The PDK used here is IHP SG13G2 with a modified .lib file: the timing, capacitance and power values were changed, while the .lef, .gds and wire RC files are unchanged. All results below are for the modified .lib, and differ from what the original PDK gives.

==> src/rtl/uart_pkg.sv <==
// Shared UART definitions: receiver state encoding, baud divisor helper
// and the idle line level, used by the baud generator, transmitter and receiver.
package uart_pkg;

    localparam logic IDLE_LEVEL = 1'b1;

    typedef enum logic [2:0] {
        RX_IDLE,
        RX_START,
        RX_DATA,
        RX_PARITY,
        RX_STOP,
        RX_BREAK
    } rx_state_t;

    function automatic int baud_ticks(input int clk_freq, input int baud_rate);
        return clk_freq / baud_rate;
    endfunction

endpackage

==> src/rtl/sync_2ff.sv <==
// Two-flop synchronizer for a single asynchronous input.
// Ports: clk, reset (async, active-high), d (async in), q (synchronized out).
module sync_2ff #(
    parameter logic RESET_VAL = 1'b0
) (
    input  logic clk,
    input  logic reset,
    input  logic d,
    output logic q
);

    logic meta;

    always_ff @(posedge clk or posedge reset) begin
        if (reset) begin
            meta <= RESET_VAL;
            q    <= RESET_VAL;
        end else begin
            meta <= d;
            q    <= meta;
        end
    end

endmodule

==> src/rtl/uart_rx.sv <==
// UART receiver: mid-bit sampling, valid/ready output, one-cycle error pulses.
// Ports: clk, reset (async, active-high), rx (serial in), data/valid/ready
// (byte handshake), frame_err, overrun_err, parity_err.
// Define UART_RX_PARITY_EN to expect one even-parity bit after the data bits.
module uart_rx
    import uart_pkg::*;
#(
    parameter int CLK_FREQ  = 50000000,
    parameter int BAUD_RATE = 1000000,
    parameter int DATA_BITS = 8
) (
    input  logic                 clk,
    input  logic                 reset,
    input  logic                 rx,
    output logic [DATA_BITS-1:0] data,
    output logic                 valid,
    input  logic                 ready,
    output logic                 frame_err,
    output logic                 overrun_err,
    output logic                 parity_err
);

    localparam int BAUD_TICKS = baud_ticks(CLK_FREQ, BAUD_RATE);
    localparam int HALF_TICKS = BAUD_TICKS / 2;
    localparam int CW = $clog2(BAUD_TICKS);
    localparam int IW = $clog2(DATA_BITS);

    localparam logic [CW-1:0] CNT_FULL = CW'(BAUD_TICKS - 1);
    localparam logic [CW-1:0] CNT_HALF = CW'(HALF_TICKS - 1);
    localparam logic [IW-1:0] IDX_LAST = IW'(DATA_BITS - 1);

    if (BAUD_TICKS < 4) begin : g_check
        $error("uart_rx: BAUD_TICKS must be at least 4");
    end

    logic rx_s;

    sync_2ff #(.RESET_VAL(IDLE_LEVEL)) u_sync (
        .clk   (clk),
        .reset (reset),
        .d     (rx),
        .q     (rx_s)
    );

    rx_state_t            state, state_n;
    logic [CW-1:0]        cnt, cnt_n;
    logic [IW-1:0]        idx, idx_n;
    logic [DATA_BITS-1:0] shift, shift_n;
    logic [DATA_BITS-1:0] data_n;
    logic                 valid_n;
    logic                 fe_n, oe_n;
    logic                 cnt_end;

    assign cnt_end = (cnt == CNT_FULL);

`ifdef UART_RX_PARITY_EN
    logic perr, perr_n, pe_n;

    always_ff @(posedge clk or posedge reset) begin
        if (reset) begin
            perr       <= 1'b0;
            parity_err <= 1'b0;
        end else begin
            perr       <= perr_n;
            parity_err <= pe_n;
        end
    end
`else
    assign parity_err = 1'b0;
`endif

    always_ff @(posedge clk or posedge reset) begin
        if (reset) begin
            state       <= RX_IDLE;
            cnt         <= '0;
            idx         <= '0;
            shift       <= '0;
            data        <= '0;
            valid       <= 1'b0;
            frame_err   <= 1'b0;
            overrun_err <= 1'b0;
        end else begin
            state       <= state_n;
            cnt         <= cnt_n;
            idx         <= idx_n;
            shift       <= shift_n;
            data        <= data_n;
            valid       <= valid_n;
            frame_err   <= fe_n;
            overrun_err <= oe_n;
        end
    end

    always_comb begin
        state_n = state;
        cnt_n   = cnt;
        idx_n   = idx;
        shift_n = shift;
        data_n  = data;
        valid_n = valid;
        fe_n    = 1'b0;
        oe_n    = 1'b0;
`ifdef UART_RX_PARITY_EN
        perr_n  = perr;
        pe_n    = 1'b0;
`endif
        if (valid && ready) valid_n = 1'b0;

        unique case (state)
            RX_IDLE: begin
                cnt_n = '0;
                if (!rx_s) state_n = RX_START;
            end
            RX_START: begin
                if (cnt == CNT_HALF) begin
                    cnt_n   = '0;
                    idx_n   = '0;
                    // A start bit that is high again at mid-bit was a glitch.
                    state_n = rx_s ? RX_IDLE : RX_DATA;
                end else begin
                    cnt_n = cnt + 1'b1;
                end
            end
            RX_DATA: begin
                if (cnt_end) begin
                    cnt_n   = '0;
                    shift_n = {rx_s, shift[DATA_BITS-1:1]};
                    if (idx == IDX_LAST) begin
`ifdef UART_RX_PARITY_EN
                        state_n = RX_PARITY;
`else
                        state_n = RX_STOP;
`endif
                    end else begin
                        idx_n = idx + 1'b1;
                    end
                end else begin
                    cnt_n = cnt + 1'b1;
                end
            end
            RX_PARITY: begin
`ifdef UART_RX_PARITY_EN
                if (cnt_end) begin
                    cnt_n   = '0;
                    perr_n  = ^{shift, rx_s};
                    state_n = RX_STOP;
                end else begin
                    cnt_n = cnt + 1'b1;
                end
`else
                cnt_n   = '0;
                state_n = RX_IDLE;
`endif
            end
            RX_STOP: begin
                if (cnt_end) begin
                    cnt_n = '0;
                    if (rx_s) begin
                        data_n  = shift;
                        valid_n = 1'b1;
                        // Old byte taken this same cycle: not an overrun.
                        oe_n    = valid && !ready;
`ifdef UART_RX_PARITY_EN
                        pe_n    = perr;
`endif
                        state_n = RX_IDLE;
                    end else begin
                        fe_n    = 1'b1;
                        state_n = RX_BREAK;
                    end
                end else begin
                    cnt_n = cnt + 1'b1;
                end
            end
            RX_BREAK: begin
                cnt_n = '0;
                if (rx_s) state_n = RX_IDLE;
            end
            default: begin
                cnt_n   = '0;
                state_n = RX_IDLE;
            end
        endcase
    end

endmodule

==> config.mk <==
export PLATFORM = ihp-sg13g2
export DESIGN_NAME = uart_rx
export DESIGN_NICKNAME = d
export VERILOG_FILES = /design/src/rtl/uart_pkg.sv /design/src/rtl/sync_2ff.sv /design/src/rtl/uart_rx.sv
export SDC_FILE = /design/constraint.sdc
export NUM_CORES = 1
export LEC_CHECK = 0
export BUFFER_PORTS_ARGS = -buffer_cell sg13g2_buf_2
export CAP_MARGIN = 40
export CORE_MARGIN = 17
export CORE_UTILIZATION = 50
export CTS_CLUSTER_SIZE = 5
export DETAILED_ROUTE_END_ITERATION = 10
export GPL_ROUTABILITY_DRIVEN = 0
export LIB_FILES = /design/modified/sg13g2_stdcell_typ_1p20V_25C.lib
export PLACE_DENSITY_LB_ADDON = 0.05
export SETUP_SLACK_MARGIN = 0.4
export SLEW_MARGIN = 10
export SYNTH_ARGS = -nofsm -noshare
export SYNTH_HDL_FRONTEND = slang
export SYNTH_SLANG_ARGS = --single-unit
export TNS_END_PERCENT = 30
==> constraint.sdc <==
create_clock -name clk -period 3.4 [get_ports clk]
set_input_delay 0.51 -clock clk [delete_from_list [all_inputs] [get_ports clk]]
set_output_delay 0.51 -clock clk [all_outputs]
set_load 0.05 [all_outputs]
==> ihp-sg13g2_excerpts/config.mk <==
# From ihp-sg13g2/config.mk (excerpt)
# The design's config.mk overrides what is set with ?=.
export DONT_USE_CELLS += \
sg13g2_lgcp_1 \
sg13g2_sighold \
sg13g2_slgcp_1 \
sg13g2_dfrbp_2
export CORE_MARGIN ?= 17.5
export PLACE_DENSITY ?= 0.65
export MIN_ROUTING_LAYER    ?= Metal2
export MAX_ROUTING_LAYER    ?= Metal5
==> ihp-sg13g2_excerpts/tech.lef <==
# From ihp-sg13g2/lef/sg13g2_tech.lef (excerpt)
LAYER Metal2
  TYPE ROUTING ;
  DIRECTION VERTICAL ;
  PITCH 0.48 ;
  WIDTH 0.20 ;
END Metal2
LAYER Metal3
  TYPE ROUTING ;
  DIRECTION HORIZONTAL ;
  PITCH 0.42 ;
  WIDTH 0.20 ;
END Metal3
LAYER Metal4
  TYPE ROUTING ;
  DIRECTION VERTICAL ;
  PITCH 0.48 ;
  WIDTH 0.20 ;
END Metal4
LAYER Metal5
  TYPE ROUTING ;
  DIRECTION HORIZONTAL ;
  PITCH 0.42 ;
  WIDTH 0.20 ;
END Metal5
# From ihp-sg13g2/lef/sg13g2_stdcell.lef (excerpt)
SITE CoreSite
  CLASS CORE ;
  SIZE 0.48 BY 3.78 ;
END CoreSite
==> ihp-sg13g2_excerpts/setRC.tcl <==
# From ihp-sg13g2/setRC.tcl (excerpt)
# Resistance in kohm and capacitance in pF, per um of wire. Final timing uses extracted values instead.
set_layer_rc -layer Metal2 -resistance 2.53519E-03 -capacitance 1.69121E-04
set_layer_rc -layer Metal3 -resistance 1.54329E-03 -capacitance 1.82832E-04
set_layer_rc -layer Metal4 -resistance 6.31424E-04 -capacitance 1.66454E-04
set_layer_rc -layer Metal5 -resistance 6.84051E-04 -capacitance 8.57431E-05
set_wire_rc -signal -resistance 2.07259E-03 -capacitance 1.73072E-04
set_wire_rc -clock -resistance 2.48603E-03 -capacitance 1.44812E-04
==> ihp-sg13g2_excerpts/modified/cells.lib <==
/* modified .lib (not the original values) */
/* Excerpt of the modified library that the flow read. Cells: for some kinds of gate, the type with
   the most instances after synthesis of the first run. It also covers part of the worst setup path
   after synthesis of the first run. Some of that path's arcs have their delay table, with only the
   index points near the path's slews and loads. Where several tables fit an arc's edges, the
   slowest sets its delay; tables that set no delay on this path are left out. Further tables are
   examples, with their first few index points only. Other cells, attributes and tables are omitted.
   */
/* /design/modified/sg13g2_stdcell_typ_1p20V_25C.lib (modified) */
library (sg13g2_stdcell_typ_1p20V_25C) {
  delay_model : table_lookup;
  capacitive_load_unit (1,pf);
  leakage_power_unit : "1pW";
  time_unit : "1ns";
  voltage_unit : "1V";
  nom_voltage : 1.2;
  power_lut_template (POWER_7x7ds1) {
    variable_1 : input_transition_time;
    variable_2 : total_output_net_capacitance;
  }
  lu_table_template (TIMING_DELAY_7x7ds1) {
    variable_1 : input_net_transition;
    variable_2 : total_output_net_capacitance;
  }
  power_lut_template (passive_POWER_7x1ds1) {
    variable_1 : input_transition_time;
  }
  cell (sg13g2_a21oi_1) {
    area : 9.072;
    cell_leakage_power : 190.032;
    pin (Y) {
      direction : "output";
      function : "!((A1*A2)+B1)";
      max_capacitance : 0.3;
      timing () {
        related_pin : "A1";
        timing_sense : negative_unate;
        timing_type : combinational;
        cell_rise (TIMING_DELAY_7x7ds1) {
          index_1 ("0.0186, 0.0966");
          index_2 ("0.001, 0.0234");
          values ( \
            "0.0487866, 0.185851", \
            "0.0755537, 0.219608" \
          );
        }
      }
    }
    pin (A1) {
      direction : "input";
      capacitance : 0.00268239;
    }
    pin (A2) {
      direction : "input";
      capacitance : 0.00271405;
    }
    pin (B1) {
      direction : "input";
      capacitance : 0.00256168;
    }
  }
  cell (sg13g2_and2_1) {
    area : 9.072;
    cell_leakage_power : 275.22;
    pin (X) {
      direction : "output";
      function : "(A*B)";
      max_capacitance : 0.3;
      timing () {
        related_pin : "A";
        timing_sense : positive_unate;
        timing_type : combinational;
        cell_rise (TIMING_DELAY_7x7ds1) {
          index_1 ("0.0186, 0.0966");
          index_2 ("0.001, 0.0234");
          values ( \
            "0.0696124, 0.141836", \
            "0.103412, 0.176657" \
          );
        }
      }
    }
    pin (A) {
      direction : "input";
      capacitance : 0.00277139;
    }
    pin (B) {
      direction : "input";
      capacitance : 0.00276437;
    }
  }
  cell (sg13g2_buf_1) {
    area : 7.2576;
    cell_leakage_power : 126.865;
    pin (X) {
      direction : "output";
      function : "A";
      max_capacitance : 0.3;
    }
    pin (A) {
      direction : "input";
      capacitance : 0.00183335;
    }
  }
  cell (sg13g2_buf_8) {
    area : 23.5872;
    pin (X) {
      direction : "output";
      function : "A";
      max_capacitance : 2.4;
      timing () {
        related_pin : "A";
        timing_sense : positive_unate;
        timing_type : combinational;
        cell_rise (TIMING_DELAY_7x7ds1) {
          index_1 ("0.0186, 0.0966");
          index_2 ("0.001, 0.1872");
          values ( \
            "0.0586639, 0.135147", \
            "0.0983624, 0.17608" \
          );
        }
      }
    }
    pin (A) {
      direction : "input";
      capacitance : 0.00693828;
    }
  }
  cell (sg13g2_dfrbpq_1) {
    area : 48.9888;
    cell_leakage_power : 1056.77;
    pin (Q) {
      direction : "output";
      function : "IQ";
      max_capacitance : 0.3;
      timing () {
        related_pin : "CLK";
        timing_sense : non_unate;
        timing_type : rising_edge;
        cell_rise (TIMING_DELAY_7x7ds1) {
          index_1 ("0.0186, 0.0966");
          index_2 ("0.001, 0.0234, 0.039");
          values ( \
            "0.153186, 0.217125, 0.259575", \
            "0.190005, 0.254508, 0.297071" \
          );
        }
      }
    }
    pin (CLK) {
      direction : "input";
      capacitance : 0.00282507;
      internal_power () {
        rise_power (passive_POWER_7x1ds1) {
          index_1 ("0.0186, 0.0966");
          values ( \
            "0.0149132, 0.0143917" \
          );
        }
      }
    }
    pin (D) {
      direction : "input";
      capacitance : 0.00144801;
    }
    pin (RESET_B) {
      direction : "input";
      capacitance : 0.00518839;
    }
    ff (IQ,IQN) {
      clear : "RESET_B'";
      clocked_on : "CLK";
      next_state : "D";
    }
  }
  cell (sg13g2_inv_1) {
    area : 5.4432;
    cell_leakage_power : 89.4645;
    pin (Y) {
      direction : "output";
      function : "!(A)";
      max_capacitance : 0.3;
      timing () {
        related_pin : "A";
        timing_sense : negative_unate;
        timing_type : combinational;
        cell_rise (TIMING_DELAY_7x7ds1) {
          index_1 ("0.0186, 0.0966, 0.174");
          index_2 ("0.001, 0.0234");
          values ( \
            "0.0267341, 0.110366", \
            "0.0517834, 0.165593", \
            "0.0642971, 0.209339" \
          );
        }
      }
    }
    pin (A) {
      direction : "input";
      capacitance : 0.00215059;
    }
  }
  cell (sg13g2_mux2_1) {
    area : 18.144;
    cell_leakage_power : 391.679;
    pin (X) {
      direction : "output";
      function : "(!S*A0)+(S*A1)";
      max_capacitance : 0.3;
      timing () {
        related_pin : "S";
        timing_sense : negative_unate;
        timing_type : combinational;
        when : "(A0 * !A1)";
        cell_fall (TIMING_DELAY_7x7ds1) {
          index_1 ("0.3294, 0.6408, 1.263");
          index_2 ("0.001, 0.0234");
          values ( \
            "0.223782, 0.289763", \
            "0.268417, 0.334422", \
            "0.330238, 0.396961" \
          );
        }
      }
      internal_power () {
        related_pin : "S";
        rise_power (POWER_7x7ds1) {
          index_1 ("0.0186, 0.0966");
          index_2 ("0.001, 0.0234, 0.039");
          values ( \
            "0.00825986, 0.00860621, 0.00863123", \
            "0.00817674, 0.00850552, 0.00855867" \
          );
        }
      }
    }
    pin (A0) {
      direction : "input";
      capacitance : 0.00228005;
    }
    pin (A1) {
      direction : "input";
      capacitance : 0.00236538;
    }
    pin (S) {
      direction : "input";
      capacitance : 0.00414125;
    }
  }
  cell (sg13g2_nand2b_1) {
    area : 9.072;
    cell_leakage_power : 167.203;
    pin (Y) {
      direction : "output";
      function : "!(!A_N*B)";
      max_capacitance : 0.3;
    }
    pin (A_N) {
      direction : "input";
      capacitance : 0.00188343;
    }
    pin (B) {
      direction : "input";
      capacitance : 0.00254131;
    }
  }
  cell (sg13g2_nand3b_1) {
    area : 12.7008;
    pin (Y) {
      direction : "output";
      function : "!(!A_N*B*C)";
      max_capacitance : 0.3;
      timing () {
        related_pin : "C";
        timing_sense : negative_unate;
        timing_type : combinational;
        cell_fall (TIMING_DELAY_7x7ds1) {
          index_1 ("0.0186, 0.0966");
          index_2 ("0.001, 0.0234");
          values ( \
            "0.0668605, 0.217905", \
            "0.0945961, 0.251916" \
          );
        }
      }
    }
    pin (A_N) {
      direction : "input";
      capacitance : 0.00186695;
    }
    pin (B) {
      direction : "input";
      capacitance : 0.0024974;
    }
    pin (C) {
      direction : "input";
      capacitance : 0.00251147;
    }
  }
  cell (sg13g2_nor2_1) {
    area : 7.2576;
    cell_leakage_power : 121.898;
    pin (Y) {
      direction : "output";
      function : "!(A+B)";
      max_capacitance : 0.3;
      internal_power () {
        related_pin : "B";
        rise_power (POWER_7x7ds1) {
          index_1 ("0.0186, 0.0966, 0.174");
          index_2 ("0.001, 0.0234, 0.039");
          values ( \
            "0.0031776, 0.00377194, 0.00377551", \
            "0.00305894, 0.00341162, 0.00346215", \
            "0.00327814, 0.00338016, 0.00340724" \
          );
        }
      }
    }
    pin (A) {
      direction : "input";
      capacitance : 0.00337515;
    }
    pin (B) {
      direction : "input";
      capacitance : 0.00324016;
    }
  }
  cell (sg13g2_nor4_2) {
    area : 21.7728;
    pin (Y) {
      direction : "output";
      function : "!(A+B+C+D)";
      max_capacitance : 0.6;
      timing () {
        related_pin : "C";
        timing_sense : negative_unate;
        timing_type : combinational;
        cell_rise (TIMING_DELAY_7x7ds1) {
          index_1 ("0.0186, 0.0966");
          index_2 ("0.001, 0.0468, 0.078");
          values ( \
            "0.124426, 0.498448, 0.749289", \
            "0.156624, 0.533975, 0.785575" \
          );
        }
      }
    }
    pin (A) {
      direction : "input";
      capacitance : 0.00639236;
    }
    pin (B) {
      direction : "input";
      capacitance : 0.00634605;
    }
    pin (C) {
      direction : "input";
      capacitance : 0.00629599;
    }
    pin (D) {
      direction : "input";
      capacitance : 0.00614271;
    }
  }
  cell (sg13g2_o21ai_1) {
    area : 9.072;
    cell_leakage_power : 221.62;
    pin (Y) {
      direction : "output";
      function : "!((A1+A2)*B1)";
      max_capacitance : 0.3;
      timing () {
        related_pin : "A1";
        timing_sense : negative_unate;
        timing_type : combinational;
        cell_rise (TIMING_DELAY_7x7ds1) {
          index_1 ("0.0186, 0.0966, 0.174");
          index_2 ("0.001, 0.0234");
          values ( \
            "0.0775361, 0.259407", \
            "0.110604, 0.296997", \
            "0.132105, 0.329167" \
          );
        }
      }
    }
    pin (A1) {
      direction : "input";
      capacitance : 0.00246123;
    }
    pin (A2) {
      direction : "input";
      capacitance : 0.00243864;
    }
    pin (B1) {
      direction : "input";
      capacitance : 0.00234303;
    }
  }
  cell (sg13g2_or3_1) {
    area : 12.7008;
    cell_leakage_power : 280.423;
    pin (X) {
      direction : "output";
      function : "(A+B+C)";
      max_capacitance : 0.3;
      timing () {
        related_pin : "C";
        timing_sense : positive_unate;
        timing_type : combinational;
        cell_fall (TIMING_DELAY_7x7ds1) {
          index_1 ("0.0186, 0.0966");
          index_2 ("0.001, 0.0234, 0.039");
          values ( \
            "0.157696, 0.262304, 0.316075", \
            "0.197827, 0.303346, 0.356693" \
          );
        }
      }
    }
    pin (A) {
      direction : "input";
      capacitance : 0.002698;
    }
    pin (B) {
      direction : "input";
      capacitance : 0.00262874;
    }
    pin (C) {
      direction : "input";
      capacitance : 0.0024992;
    }
  }
  cell (sg13g2_tielo) {
    area : 7.2576;
    cell_leakage_power : 115.696;
    pin (L_LO) {
      direction : "output";
      function : "0";
    }
  }
  cell (sg13g2_xnor2_1) {
    area : 14.5152;
    cell_leakage_power : 255.145;
    pin (Y) {
      direction : "output";
      function : "!(A^B)";
      max_capacitance : 0.3;
      timing () {
        related_pin : "A";
        timing_sense : non_unate;
        timing_type : combinational;
        cell_rise (TIMING_DELAY_7x7ds1) {
          index_1 ("0.0186, 0.0966, 0.174");
          index_2 ("0.001, 0.0234");
          values ( \
            "0.0750666, 0.257253", \
            "0.113074, 0.301645", \
            "0.136685, 0.339986" \
          );
        }
      }
    }
    pin (A) {
      direction : "input";
      capacitance : 0.00449743;
    }
    pin (B) {
      direction : "input";
      capacitance : 0.00407065;
    }
  }
}
# results with the modified .lib
# Yosys cells after proc, flatten, opt, wreduce, memory -nomap -nowiden
# Cells that the tools add are included.
# Widths: inputs -> output; s select.
# op_classes
addsub	2
reduce_logical	10
div_mod_pow	0
bitwise	0
mul	0
shift	0
eq_ne	14
n_mux	26
n_lt_le_gt_ge	0
# ops
op	n
$mux 3	10
$pmux 3 s5	1
$mux 6	2
$ne 2x2->1 const B	6
$pmux 6 s2	1
$mux 1	10
$eq 3x3->1 const B	3
$add 6x1->6 const B	1
$eq 6x5->1 const B	1
$eq 6x6->1 const B	1
$pmux 3 s2	1
$reduce_and 6->1	1
$reduce_and 4->1	1
$add 3x1->3 const B	1
$eq 3x1->1 const B	1
$eq 3x2->1 const B	1
$logic_not 3->1	1
$reduce_and 3->1	1
$logic_and 1x1->1	2
$mux 2	1
$ne 2x1->1 const B	1
$reduce_and 2->1	1
$reduce_bool 2->1	1
$reduce_or 2->1	1
$logic_not 1->1	1
# totals
register_bits	33
output_inout_bits	12
memories	0
ram_bits	0
latchBits	0
input_bits	4
romBits	0
elab_cells	62

# Logic depth before layout (Yosys ltp)
# Gate-level depths: netlist of the first run.
# depth
word_depth	5
ltp_mapped	6
mapped_depth_nobuf	4

# By module
# A second synthesis of the first run with hierarchy kept.
# unflattened
cells_unflattened	130
hier_area_um2	2703.3
# by_module_without_submodules
mod	area_per_inst_um2	cells_per_inst	seq_area_each_um2	n_inst
uart_rx	2572.7	125	1518.7	1
sync_2ff	130.6	5	98.0	1

# Worst setup path after synthesis of the first run
# Ideal clock, no wire load.
# synth_timing
path_type	flip-flop to flip-flop
start	register cnt[0]
end	register data[0]
stages_incl_launch_ff	6
path_slack_ns	2.029
n_path_buf	1
setup_ns	0.121
synth_period_minus_slack_ns	1.371
required_ns	3.279
arrival_time_ns	1.250
cell_sequence	dfrbpq_1 buf_8 nand3b_1 or3_1 nor4_2 mux2_1
# synth_between
elab_chain_cells	2
# synth_lines
item	line_no	rtl
start: declaration	uart_rx.sv:46	logic [CW-1:0] cnt, cnt_n;
start signal: assignment	uart_rx.sv:84	cnt <= cnt_n;
$eq 6x6->1	uart_rx.sv:54	assign cnt_end = (cnt == CNT_FULL);
$reduce_and 3->1 (no source line)	-	
end signal: assignment	uart_rx.sv:87	data <= data_n;
end: declaration	uart_rx.sv:15	output logic [DATA_BITS-1:0] data,
# Every way passes these cells.
# A chain may end at the register's enable or synchronous reset.

# Final worst setup path of the first run
# layout_timing
start	register cnt[0]
end	register data[5]
# The elaborated chain is that of the path after synthesis.

# Use of the excerpt's cells after synthesis of the first run
# synth_cell_usage
lib_cell	n	total_area_um2
dfrbpq_1	33	1616.6
mux2_1	16	290.3
nor2_1	10	72.6
inv_1	10	54.4
nand2b_1	8	72.6
a21oi_1	5	45.4
buf_1	5	36.3
o21ai_1	4	36.3
xnor2_1	3	43.5
or3_1	2	25.4
and2_1	2	18.1
buf_8	1	23.6
nor4_2	1	21.8
nand3b_1	1	12.7
tielo	1	7.3
types not in the excerpt (11)	25	277.5
all cells	127	2654.4

# Slew, load and delay along the worst setup path after synthesis of the first run
# Ideal clock, no wire load.
# synth_launch
path_type	flip-flop to flip-flop
launch_clk_at_ns	0.0000
# synth_path_arcs
lib_cell	arc	edges	input_slew_ns	fanout	load_pF	arc_delay_ns	out_arrival_ns
dfrbpq_1	CLK -> Q	rise -> rise	0.0000	1	0.0070	0.1616	0.1616
buf_8	A -> X	rise -> rise	0.0396	7	0.0211	0.0776	0.2393
nand3b_1	C -> Y	rise -> fall	0.0263	2	0.0054	0.0997	0.3390
or3_1	C -> X	fall -> fall	0.0832	3	0.0099	0.2330	0.5719
nor4_2	C -> Y	fall -> rise	0.0774	9	0.0353	0.4310	1.0030
mux2_1	S -> X	rise -> fall	0.4811	1	0.0015	0.2469	1.2498
# synth_path_end
arrival_time_ns	1.2498
required_ns	3.2792
path_slack_ns	2.0293

# results with the modified .lib
==> results of run 1 <==
final timing paths:
| kind | cells after the start | start | to |
|---|---|---|---|
| max in group asynchronous | 5 | reset | u_sync.meta |
| min in group asynchronous | 2 | reset | data[5] |
| worst max-delay path | 5 | cnt[0] | data[5] |
| worst min-delay path | 0 | u_sync.meta | u_sync.q |
| worst max register to register | 5 | cnt[0] | data[5] |
| worst min register to register | 0 | u_sync.meta | u_sync.q |
synth_stat cells (all sizes together):
cell    instances  area share (%)
nor2           10             2.7
nand3           3             1.0
nor3            1            0.34
inv            10             2.1
nand4           2            0.82
nand2b          8             2.7
and4            1            0.55
xnor2           3             1.6
or3             2            0.96
a21oi           5             1.7
tielo           1            0.27
a22oi           2            0.82
and2            2            0.68
dfrbpq         33              61
nand2           3            0.82
buf             6             2.3
a221oi          2             1.1
nand3b          1            0.48
xor2            1            0.55
mux2           16              11
a21o            4             1.9
o21ai           4             1.4
nor4            6             2.9
and3            1            0.48
final cells by class:
class	instances	area share [%]
Tie cell	1	0.241
Multi-Input combinational cell	77	30.4
Clock buffer	16	7.71
Sequential cell	33	53.7
Timing Repair Buffer	22	6.14
Inverter	10	1.81
critical path, stage by stage, from the launching register on:
cell and delay [ns]:
sg13g2_dfrbpq_1 0.25, sg13g2_nand3b_1 0.15, sg13g2_or3_1 0.34, sg13g2_nor4_2 0.37, sg13g2_buf_1 0.24, sg13g2_mux2_1 0.19
metrics by stage:
step	worst slack [ns]	total power, W
floorplan	1.92	0.000897
global placement	1.75	0.000904
detailed placement	1.71	0.000908
CTS	1.72	0.00114
global route	1.60	0.00117
finish	1.75	0.00114
state kept, by name, indices dropped and copies added, names as in the netlist:
register,cells
state,3
shift,8
valid,1
frame_err,1
data,8
overrun_err,1
idx,3
u_sync.q,1
u_sync.meta,1
cnt,6
per-layer routing:
metal   track usage [%]  share of wire [%]  routed length, µm  vias up
Metal1                -                  -                  -      526
Metal3             7.89                 44               1600        8
Metal5                0                  0                  0        -
Metal4                0                1.3                 48        0
Metal2             12.3                 55               1990      438
logic make-up after synthesis:
group,synth area share [%]
xor gates and xnor gates,2.19
muxes,10.9
DFF,60.9
other,0.273
AOI/OAI and AO/OA,6.90
buffers and inverters,4.31
and+or+nand+nor,14.5
where the power goes:
part	total, W	internal (W)	switching (W)
Sequential	0.000809	0.000779	0.0000302
Combinational	0.0000914	0.0000461	0.0000452
Clock	0.000236	0.000145	0.0000910
==> results.md, run 1 <==
- Result of the run: completed
- Ports: 16
- Final std cells w/o fill: 159
- Initial Util: 53.8%
- DRC marker count from the first detailed-route iteration: 28
- Setup violators final: 0
- WL/cell: 22.9 µm
- Post-synthesis instance area: 2650 µm²
- FP Rows: 18
- Leak: 261 nW
- Floorplan Core Area: 4930 µm²
- DR pass1 iterations: 4
- Number of library cell types mapped by synthesis: 26
- Number of routed nets with antenna violations: 0
- Hold buffer count at CTS: 0
- Well tap count: 0
- Die Outline Area: 11400 µm²
- Transition time of the tightest slew-check pin: 0.385 ns
- Hold Violations, Final: 0
- Post-CTS setup repair buffer count: 0
- Number of instances in the placed design: 143
- Minimum period implied by the final worst setup slack: 1.65 ns
- Number of buffers on the longest clock path: 2
- Max-cap viol count: 0
- Setup Crit Path Kind: reg -> reg
- Crit path max fanout: 7
- Final core occ: 61.1%
- Arrival time at the worst endpoint: 1.76 ns
- Number of max-fanout violations in the final report: 0
- Number of clock buffers inserted by TritonCTS: 9
- Sequential cell area in the final layout: 1620 µm²
- Register-to-register setup slack: 1.75 ns
- Net count after synthesis: 131
- Worst VDD drop: 1.63 mV
- Post-route setup TNS: 0 ns
- Final antenna diode count: 0
- Global routing usage summed across all routing layers: 4.91%
- Worst hold slack: 0.191 ns
- Wire length reported by the detailed router: 3640 µm
- PwrDens: 377 nW/µm²
- Worst Clk Skew: 0.00404 ns
- Signed area change from the synthesized netlist to the final layout: 13.5%
- Vias after detailed routing: 972
- Worst min-delay path class: reg -> reg
- Total of warnings raised by yosys: 1
- Number of remaining DRC errors: 0
- Sequential-to-total area share from yosys stat: 60.9%
- Worst-case headroom to the max-slew limit: 84.6%
- Pin count of the biggest net entering global routing: 9
- Worst endpoint required time: 3.50 ns
- Number of nets at the end of the flow: 158
- Vias per cell: 6.11
- Fmax: 0.605 GHz
- Detailed placer's ending HPWL: 2710 µm
- Dpl cell area: 2780 µm²
- Type of destination of the critical path: flip-flop
- Die extent in y: 107 µm
- Input/output buffers: 14
- Clock transition time at the flip-flop clock pins of the worst setup and hold paths: 0.04 ns
- Horizontal die dimension: 107 µm
- Share of the clock period used by the worst path: 48.6%
- Final design area excluding fillers: 3010 µm²
- Total of fill cells in the finished design: 252
- CP Launch Type: flip-flop
- Initial antenna violation count: 0
- Clock latency on the worst-skew pair: 0.22 ns
- Ratio of cells with drive above 1 in the final layout: 19.5%
- Remaining Overflow, GRT: 0
- Synthesized area per cell: 20.9 µm²
- Max Transition Viols Final: 0
- Clock tree sinks: 33
- Vias in the first global route: 1001
- TritonCTS clock tree: done
- First-pass GRT wire length: 5970 µm
- CTS H-tree lvls: 3
- Cells after synthesis: 127
- Root Driver: sg13g2_buf_4
- Setup repair after global routing missed its margin: false
- Register bit total from synthesis: 33
- Most common cell after layout, fill and taps aside: sg13g2_dfrbpq_1
- Leading cell types in the layout, fill and taps excluded: sg13g2_dfrbpq_1 (33), sg13g2_mux2_1 (16), sg13g2_buf_4 (16), sg13g2_buf_2 (14)
- Post-cts gate resize count: 0
- Total area of multi-input combinational cells: 916 µm²
Note: power is estimated with default switching activity, not from simulation.
==> run 2, diff against run 1 <==
==> constraint.sdc (replaced) <==
create_clock -name clk -period 1.6 [get_ports clk]
set_input_delay 0.24 -clock clk [delete_from_list [all_inputs] [get_ports clk]]
set_output_delay 0.24 -clock clk [all_outputs]
set_load 0.05 [all_outputs]
# results with the modified .lib
==> run 2 against run 1 <==
Effect of this change:
- largest power group unchanged
- largest cell class unchanged
- wire length is 8.5% higher
- combinational power grew to 2.7 times the previous value
- highest routed layer unchanged
- global-route usage rose by 0.35 points
- critical endpoint is now overrun_err
- critical path type unchanged
==> results.md, run 2 (synthesized netlist as in run 1, its figures left out) <==
- Minimum period implied by the final worst setup slack: 1.23 ns (-0.426 ns)
- Final antenna diode count: 0 (unchanged)
- Arrival time at the worst endpoint: 1.29 ns (-0.47 ns)
- Worst Clk Skew: 0.00500 ns (+0.000964 ns)
- Fmax: 0.815 GHz (+35%)
- Transition time of the tightest slew-check pin: 0.246 ns (-0.140 ns)
- Initial antenna violation count: 0 (unchanged)
- FP Rows: 18 (unchanged)
- Global routing usage summed across all routing layers: 5.27% (+0.35 points)
- Share of the clock period used by the worst path: 76.6% (+28 points)
- Type of destination of the critical path: flip-flop
- WL/cell: 23.0 µm (+0.29%)
- Registers with the most flip-flops: data x8, shift x8, cnt x6
- Ports: 16 (unchanged)
- Clock tree sinks: 33 (unchanged)
- Most common cell after layout, fill and taps aside: sg13g2_dfrbpq_1
- Well tap count: 0 (unchanged)
- Setup Crit Path Kind: reg -> reg
- CP delay by family, top: simple AND/OR/NAND/NOR gates
- Worst endpoint required time: 1.66 ns (-1.84 ns)
- Clock transition time at the flip-flop clock pins of the worst setup and hold paths: 0.04 ns (about the same)
- Detailed placer's ending HPWL: 2620 µm (-3.1%)
- Total of fill cells in the finished design: 235 (-6.7%)
- Horizontal die dimension: 107 µm (unchanged)
- Worst VDD drop: 4.37 mV (+170%)
- Root Driver: sg13g2_buf_4
- DR pass1 iterations: 4 (unchanged)
- Buffer and inverter count on the worst path: 3 (+2)
- Post-route setup TNS: 0 ns (unchanged)
- Leak: 240 nW (-8.1%)
- Signed area change from the synthesized netlist to the final layout: 21.1%
- Vias per cell: 6.01 (-1.8%)
- CP Launch Type: flip-flop
- Die Outline Area: 11400 µm² (unchanged)
- PwrDens: 770 nW/µm² (+100%)
- Leading cell types in the layout, fill and taps excluded: sg13g2_dfrbpq_1 (29), sg13g2_buf_4 (17), sg13g2_mux2_1 (16), sg13g2_buf_2 (16), sg13g2_buf_1 (16)
- Worst min-delay path class: in -> reg
- Ratio of cells with drive above 1 in the final layout: 26.7% (+7.2 points)
- Floorplan Core Area: 4930 µm² (unchanged)
- Setup repair after global routing missed its margin: true
- Ordered cell list for the critical path: nand2b_2 > or3_1 > buf_8 > buf_1 > buf_1 > nor4_1
- Number of buffers on the longest clock path: 2 (unchanged)
- Number of nets at the end of the flow: 171 (+8.2%)
- First-pass GRT wire length: 6240 µm (+4.5%)
- Number of routed nets with antenna violations: 0 (unchanged)
- Vias in the first global route: 1049 (+4.8%)
- Max-cap viol count: 0 (unchanged)
- Number of clock buffers inserted by TritonCTS: 9 (unchanged)
- Wire length reported by the detailed router: 3950 µm (+8.5%)
- Clock latency on the worst-skew pair: 0.23 ns (about the same)
- Crit path max fanout: 5 (-2)
- Worst path most repeated cell: sg13g2_buf_1
- Die extent in y: 107 µm (unchanged)
- Library cell contributing the largest single delay on the critical path: sg13g2_or3_1
- Input/output buffers: 14 (unchanged)
- Initial Util: 53.8% (unchanged)
- Vias after detailed routing: 1033 (+6.3%)
- Worst-case headroom to the max-slew limit: 90.2% (+5.6 points)
- Final core occ: 65.2% (+4.1 points)
- TritonCTS clock tree: done
- Setup violators final: 0 (unchanged)
- Number of max-fanout violations in the final report: 0 (unchanged)
- Pin count of the biggest net entering global routing: 9 (unchanged)
- Result of the run: completed
- DRC marker count from the first detailed-route iteration: 32 (+14%)
- Slowest Stage Delay on Critical Path: 0.26 ns (-0.11 ns)
- Hold Violations, Final: 0 (unchanged)
- Remaining Overflow, GRT: 0 (unchanged)
- Max Transition Viols Final: 0 (unchanged)
- Number of remaining DRC errors: 0 (unchanged)
- CTS H-tree lvls: 3 (unchanged)
-- run 2: area by class of cell --
cell class	count	area [µm²]	share of cell area (%)
inverters	10	56.2	1.75
flip-flops and latches	33	1620	50.5
clock buffers	16	232	7.22
repair buffers	35	345	10.7
multi-input cells	77	951	29.6
tie cells	1	7.26	0.226
-- run 2: routing by layer --
metal / up-vias / routed length (µm) / global-route usage, %
Metal4: 0 / 27 / 0
Metal5: - / 0 / 0
Metal3: 10 / 1690 / 8.50
Metal1: 552 / - / -
Metal2: 471 / 2240 / 13.1
-- run 2: power breakdown --
group / internal, W / switching (W) / total [W]
Clock: 0.000308 / 0.000207 / 0.000515
Combinational: 0.000120 / 0.000128 / 0.000248
Sequential: 0.00167 / 0.0000471 / 0.00171
Total: 0.00209 / 0.000382 / 0.00248
-- run 2: repair_timing --
action	in CTS	in global routing
hold buffers	0	0
pin swaps	4	3
setup endpoints to repair	20	23
resized for setup	13	6
setup buffers	3	7
hold endpoints to repair	0	0
-- run 2: worst register-to-register path: cells and delay by family, from the launching register on --
kind | cells | stage delay (ns)
buf+inv | 3 | 0.28
flops | 1 | 0.20
simple gates | 3 | 0.59
-- run 2: stage by stage --
stage | power (W) | hold WS [ns] | setup WS [ns] | cells | area (µm²)
2_1_floorplan | 0.00191 | 0.180 | 0.229 | 127 | 2660
3_3_place_gp | 0.00192 | 0.185 | 0.254 | 146 | 2800
3_5_place_dp | 0.00193 | 0.188 | 0.197 | 146 | 2800
4_1_cts | 0.00246 | 0.112 | 0.383 | 165 | 3120
5_1_grt | 0.00256 | 0.0969 | 0.286 | 172 | 3220
6_report | 0.00248 | 0.118 | 0.374 | 172 | 3220
-- run 2: worst paths after layout --
check                             from     endpoint  slack, ns  cells after the start
max                             cnt[2]  overrun_err       0.37                      6
min                                 rx  u_sync.meta       0.12                      2
max reg2reg                     cnt[2]  overrun_err       0.37                      6
min reg2reg                u_sync.meta     u_sync.q       0.20                      0
max in group asynchronous        reset       idx[1]       0.98                      3
min in group asynchronous        reset     shift[5]       0.30                      2
==> run 3, diff against run 2 <==
--- a/config.mk
+++ b/config.mk
@@ -5,6 +5,7 @@
 export SDC_FILE = /design/constraint.sdc
 export NUM_CORES = 1
 export LEC_CHECK = 0
+export ABC_AREA = 1
 export BUFFER_PORTS_ARGS = -buffer_cell sg13g2_buf_2
 export CAP_MARGIN = 40
 export CORE_MARGIN = 17
==> constraint.sdc (replaced) <==
create_clock -name clk -period 1.03 [get_ports clk]
set_input_delay 0.1545 -clock clk [delete_from_list [all_inputs] [get_ports clk]]
set_output_delay 0.1545 -clock clk [all_outputs]
set_load 0.05 [all_outputs]
# results with the modified .lib
==> run 3 against run 2 <==
Effect of this change:
- the flow now finishes with violations (negative setup slack)
- core utilization up 6.2 points
- sequential power up 53%
- global-route usage up 1.1 points
- via count up 15%
- worst hold slack worse by 0.077 ns
- synthesized cell count up 19%
- non-clock buffer count up 25
- critical endpoint is now idx[1]
==> results.md, run 3 <==
- Initial Util: 51.8% (-2.1 points)
- Floorplan Core Area: 5270 µm² (+7.0%)
- Worst-case headroom to the max-slew limit: 90.6% (+0.36 points)
- Number of max-fanout violations in the final report: 0 (unchanged)
- Crit path capture: idx[1]
- Final antenna diode count: 0 (unchanged)
- Signed area change from the synthesized netlist to the final layout: 37.9%
- Well tap count: 0 (unchanged)
- Number of clock buffers inserted by TritonCTS: 9 (unchanged)
- Transition time of the tightest slew-check pin: 0.236 ns (-0.00914 ns)
- Setup violators final: 8 (+8)
- Number of library cell types mapped by synthesis: 19 (-27%)
- Library cell contributing the largest single delay on the critical path: sg13g2_dfrbpq_1
- Clock latency on the worst-skew pair: 0.23 ns (about the same)
- Post-synth top flop: sg13g2_dfrbpq_1
- Type of destination of the critical path: flip-flop
- FP Rows: 19 (+1)
- Die Outline Area: 11600 µm² (+2.0%)
- Buffer and inverter count on the worst path: 3 (unchanged)
- Leading cell types by count after synthesis: sg13g2_dfrbpq_1 (33), sg13g2_nand2_1 (30), sg13g2_inv_1 (15), sg13g2_mux2_1 (15), sg13g2_nand3_1 (12)
- Slowest Stage Delay on Critical Path: 0.19 ns (-0.07 ns)
- Max Transition Viols Final: 0 (unchanged)
- Violated checks: negative setup slack
- TritonCTS clock tree: done
- Max-cap viol count: 0 (unchanged)
- Remaining Overflow, GRT: 0 (unchanged)
- Clock tree sinks: 33 (unchanged)
- PwrDens: 1110 nW/µm² (+45%)
- Total of fill cells in the finished design: 243 (+3.4%)
- Die extent in y: 108 µm (+0.97%)
- First-pass GRT wire length: 7750 µm (+24%)
- Worst r2r path cells: 8 (+2)
- Crit path max fanout: 4 (-1)
- Sw power: 0.000815 W (+110%)
- Top cell type by total area after synthesis: sg13g2_dfrbpq_1
- Global routing usage summed across all routing layers: 6.36% (+1.1 points)
- Ports: 16 (unchanged)
- Register bit total from synthesis: 33 (unchanged)
- Detailed placer's ending HPWL: 3280 µm (+25%)
- Vias after detailed routing: 1190 (+15%)
- Ordered cell list for the critical path: inv_1 > nand3_1 > inv_2 > nand2_1 > nand2_2 > buf_1 > nand4_1 > nand2_1
- Post-route setup TNS: -0.149 ns (-0.149 ns)
- Final Worst Setup Slack: -0.0283 ns (-0.402 ns)
- CP delay by family, top: simple AND/OR/NAND/NOR gates
- Clock transition time at the flip-flop clock pins of the worst setup and hold paths: 0.04 ns (about the same)
- Net switching share of the total power: 19.4% (+4.0 points)
- Registers with the most flip-flops: data x8, shift x8, cnt x6
- Leak: 224 nW (-6.5%)
- CP Launch Type: flip-flop
- CTS H-tree lvls: 3 (unchanged)
- Number of routed nets with antenna violations: 0 (unchanged)
- Minimum period implied by the final worst setup slack: 1.06 ns (-0.168 ns)
- Post-synthesis instance area: 2730 µm² (+2.9%)
- Vias in the first global route: 1267 (+21%)
- Worst min-delay path class: in -> reg
- Number of instances in the placed design: 199 (+36%)
- Launching instance or port of the critical path: state[2]
- DR pass1 iterations: 4 (unchanged)
- Net count after synthesis: 155 (+18%)
- Part of the total power dissipated in combinational logic: 18.5% (+8.5 points)
- Stages on worst setup path: 8 (+2)
- Cells after synthesis: 151 (+19%)
- Hold Violations, Final: 0 (unchanged)
- Vias per cell: 5.29 (-12%)
- Setup repair after global routing missed its margin: true
- Hold buffer count at CTS: 0 (unchanged)
- Top area cells in the synthesized netlist: sg13g2_dfrbpq_1 (59%), sg13g2_mux2_1 (10%), sg13g2_nand2_1 (8.0%), sg13g2_nand3_1 (4.0%), sg13g2_inv_1 (3.0%)
- Reg-to-reg endpoint: idx[1]
- Final std cells w/o fill: 225 (+31%)
- Startpoint of the lowest-slack register-to-register path: state[2]
- Root Driver: sg13g2_buf_4
- Arrival time at the worst endpoint: 1.16 ns (-0.13 ns)
- Ratio of cells with drive above 1 in the final layout: 40.4% (+14 points)
- Worst Clk Skew: 0.00436 ns (-0.000644 ns)
- Share of power burned in registers: 62.1% (-7.1 points)
- Worst path most repeated cell: sg13g2_nand2_1
- Total of warnings raised by yosys: 1 (unchanged)
- Number of nets at the end of the flow: 224 (+31%)
- Fmax: 0.945 GHz (+16%)
- WL/cell: 20.5 µm (-11%)
- Result of the run: finished with violations
- Leading cell types in the layout, fill and taps excluded: sg13g2_buf_1 (30), sg13g2_nand2_1 (23), sg13g2_dfrbpq_2 (17), sg13g2_buf_4 (16), sg13g2_dfrbpq_1 (16)
- Number of buffers on the longest clock path: 2 (unchanged)
- Most numerous cell in the Yosys netlist: sg13g2_dfrbpq_1
- Pin count of the biggest net entering global routing: 9 (unchanged)
- Portion of synthesized cell area occupied by the leading cell type: 59.2% (-1.7 points)
- Initial antenna violation count: 0 (unchanged)
- Most common cell after layout, fill and taps aside: sg13g2_buf_1
- Worst endpoint required time: 1.14 ns (-0.52 ns)
- Number of remaining DRC errors: 0 (unchanged)
- Register-to-register setup slack: -0.03 ns (-0.40 ns)
- Clk network pwr share: 19.3% (-1.5 points)
- Total internal power: 0.00338 W (+62%)
- Share of the clock period used by the worst path: 103% (+26 points)
- DRC marker count from the first detailed-route iteration: 85 (+170%)
- Worst VDD drop: 7.58 mV (+73%)
- Input/output buffers: 14 (unchanged)
- Sequential-to-total area share from yosys stat: 59.2% (-1.7 points)
- Wire length reported by the detailed router: 4600 µm (+17%)
- Horizontal die dimension: 108 µm (+0.97%)
- Setup Crit Path Kind: reg -> reg
- Synthesized area per cell: 18.1 µm² (-13%)
-- run 3: changes by cell type after synthesis, moves of 3 or more --
| cell | before | now |
|---|---|---|
| sg13g2_a21oi_1 | 5 | 2 |
| sg13g2_nor4_1 | 5 | 0 |
| sg13g2_nand2b_1 | 8 | 5 |
| sg13g2_a21o_1 | 4 | 0 |
| sg13g2_nand3_1 | 3 | 12 |
| sg13g2_nor2_2 | 0 | 4 |
| sg13g2_nor3_1 | 1 | 4 |
| sg13g2_nand2_1 | 3 | 30 |
| sg13g2_inv_2 | 0 | 3 |
| sg13g2_inv_4 | 0 | 4 |
| sg13g2_buf_1 | 5 | 2 |
| sg13g2_inv_1 | 10 | 15 |
-- run 3: logic make-up (layout without fill, tap and decap cells) --
family	count (synthesis)	in the layout	synth area share, %
flops	33	33	59.2
compound gates	9	9	3.06
buf+inv	24	98	5.91
mux	15	15	9.97
xor+xnor	1	1	0.532
other cells	1	1	0.266
simple gates	68	68	21.1
-- run 3: timing repair --
action	4_1_cts	5_1_grt
pin swaps	17	15
gates resized for setup	40	26
endpoints found under the setup margin	42	42
setup buffers	8	2
-- run 3: cell type report --
type	count	area, µm²	area share (%)
inverters	22	165	4.39
tie cells	1	7.26	0.193
flip-flops and latches	33	1650	43.8
multi-input cells	93	1010	26.7
clock buffers	16	232	6.17
repair buffers	60	708	18.8
-- run 3: metrics by stage --
step / utilization, % / hold WS, ns / power, W / setup slack, ns / area [µm²]
floorplan: - / 0.180 / 0.00297 / -0.0463 / 2740
global placement: 59.2 / 0.181 / 0.00319 / -0.0356 / 3120
detailed placement: 59.2 / 0.183 / 0.00323 / -0.0772 / 3120
CTS: 69.0 / 0.0361 / 0.00409 / -0.0411 / 3640
global route: 71.4 / 0.0105 / 0.00438 / -0.142 / 3760
finish: 71.4 / 0.0410 / 0.00420 / -0.0283 / 3760
-- run 3: layer usage --
| layer | up-vias | global-route usage [%] | wire (µm) |
|---|---|---|---|
| Metal5 | - | 0 | 0 |
| Metal4 | 0 | 0 | 100 |
| Metal3 | 13 | 9.28 | 1810 |
| Metal2 | 519 | 17.1 | 2690 |
| Metal1 | 658 | - | - |
-- run 3: worst min path at each step --
stage / startpoint / end / slack, ns / cells past startpoint
6_report: rx / u_sync.meta / 0.04 / 2
5_1_grt: rx / u_sync.meta / 0.01 / 2
4_1_cts: rx / u_sync.meta / 0.04 / 2
3_5_place_dp: u_sync.meta / u_sync.q / 0.18 / 0
3_3_place_gp: u_sync.meta / u_sync.q / 0.18 / 0
2_1_floorplan: u_sync.meta / u_sync.q / 0.18 / 0
-- run 3: worst reg2reg max path: stages, from the launching register on --
cell             delay [ns]
sg13g2_dfrbpq_1        0.19
sg13g2_inv_1           0.07
sg13g2_nand3_1         0.12
sg13g2_inv_2           0.10
sg13g2_nand2_1         0.09
sg13g2_nand2_2         0.06
sg13g2_buf_1           0.09
sg13g2_nand4_1         0.15
sg13g2_nand2_1         0.06
-- run 3: power by group through the flow --
stage,clock (W),sequential (W),combinational [W]
2_1_floorplan,0,0.00262,0.000355
3_3_place_gp,0,0.00262,0.000570
3_5_place_dp,0,0.00262,0.000607
4_1_cts,0.000815,0.00260,0.000680
5_1_grt,0.000894,0.00261,0.000876
6_report,0.000811,0.00261,0.000778
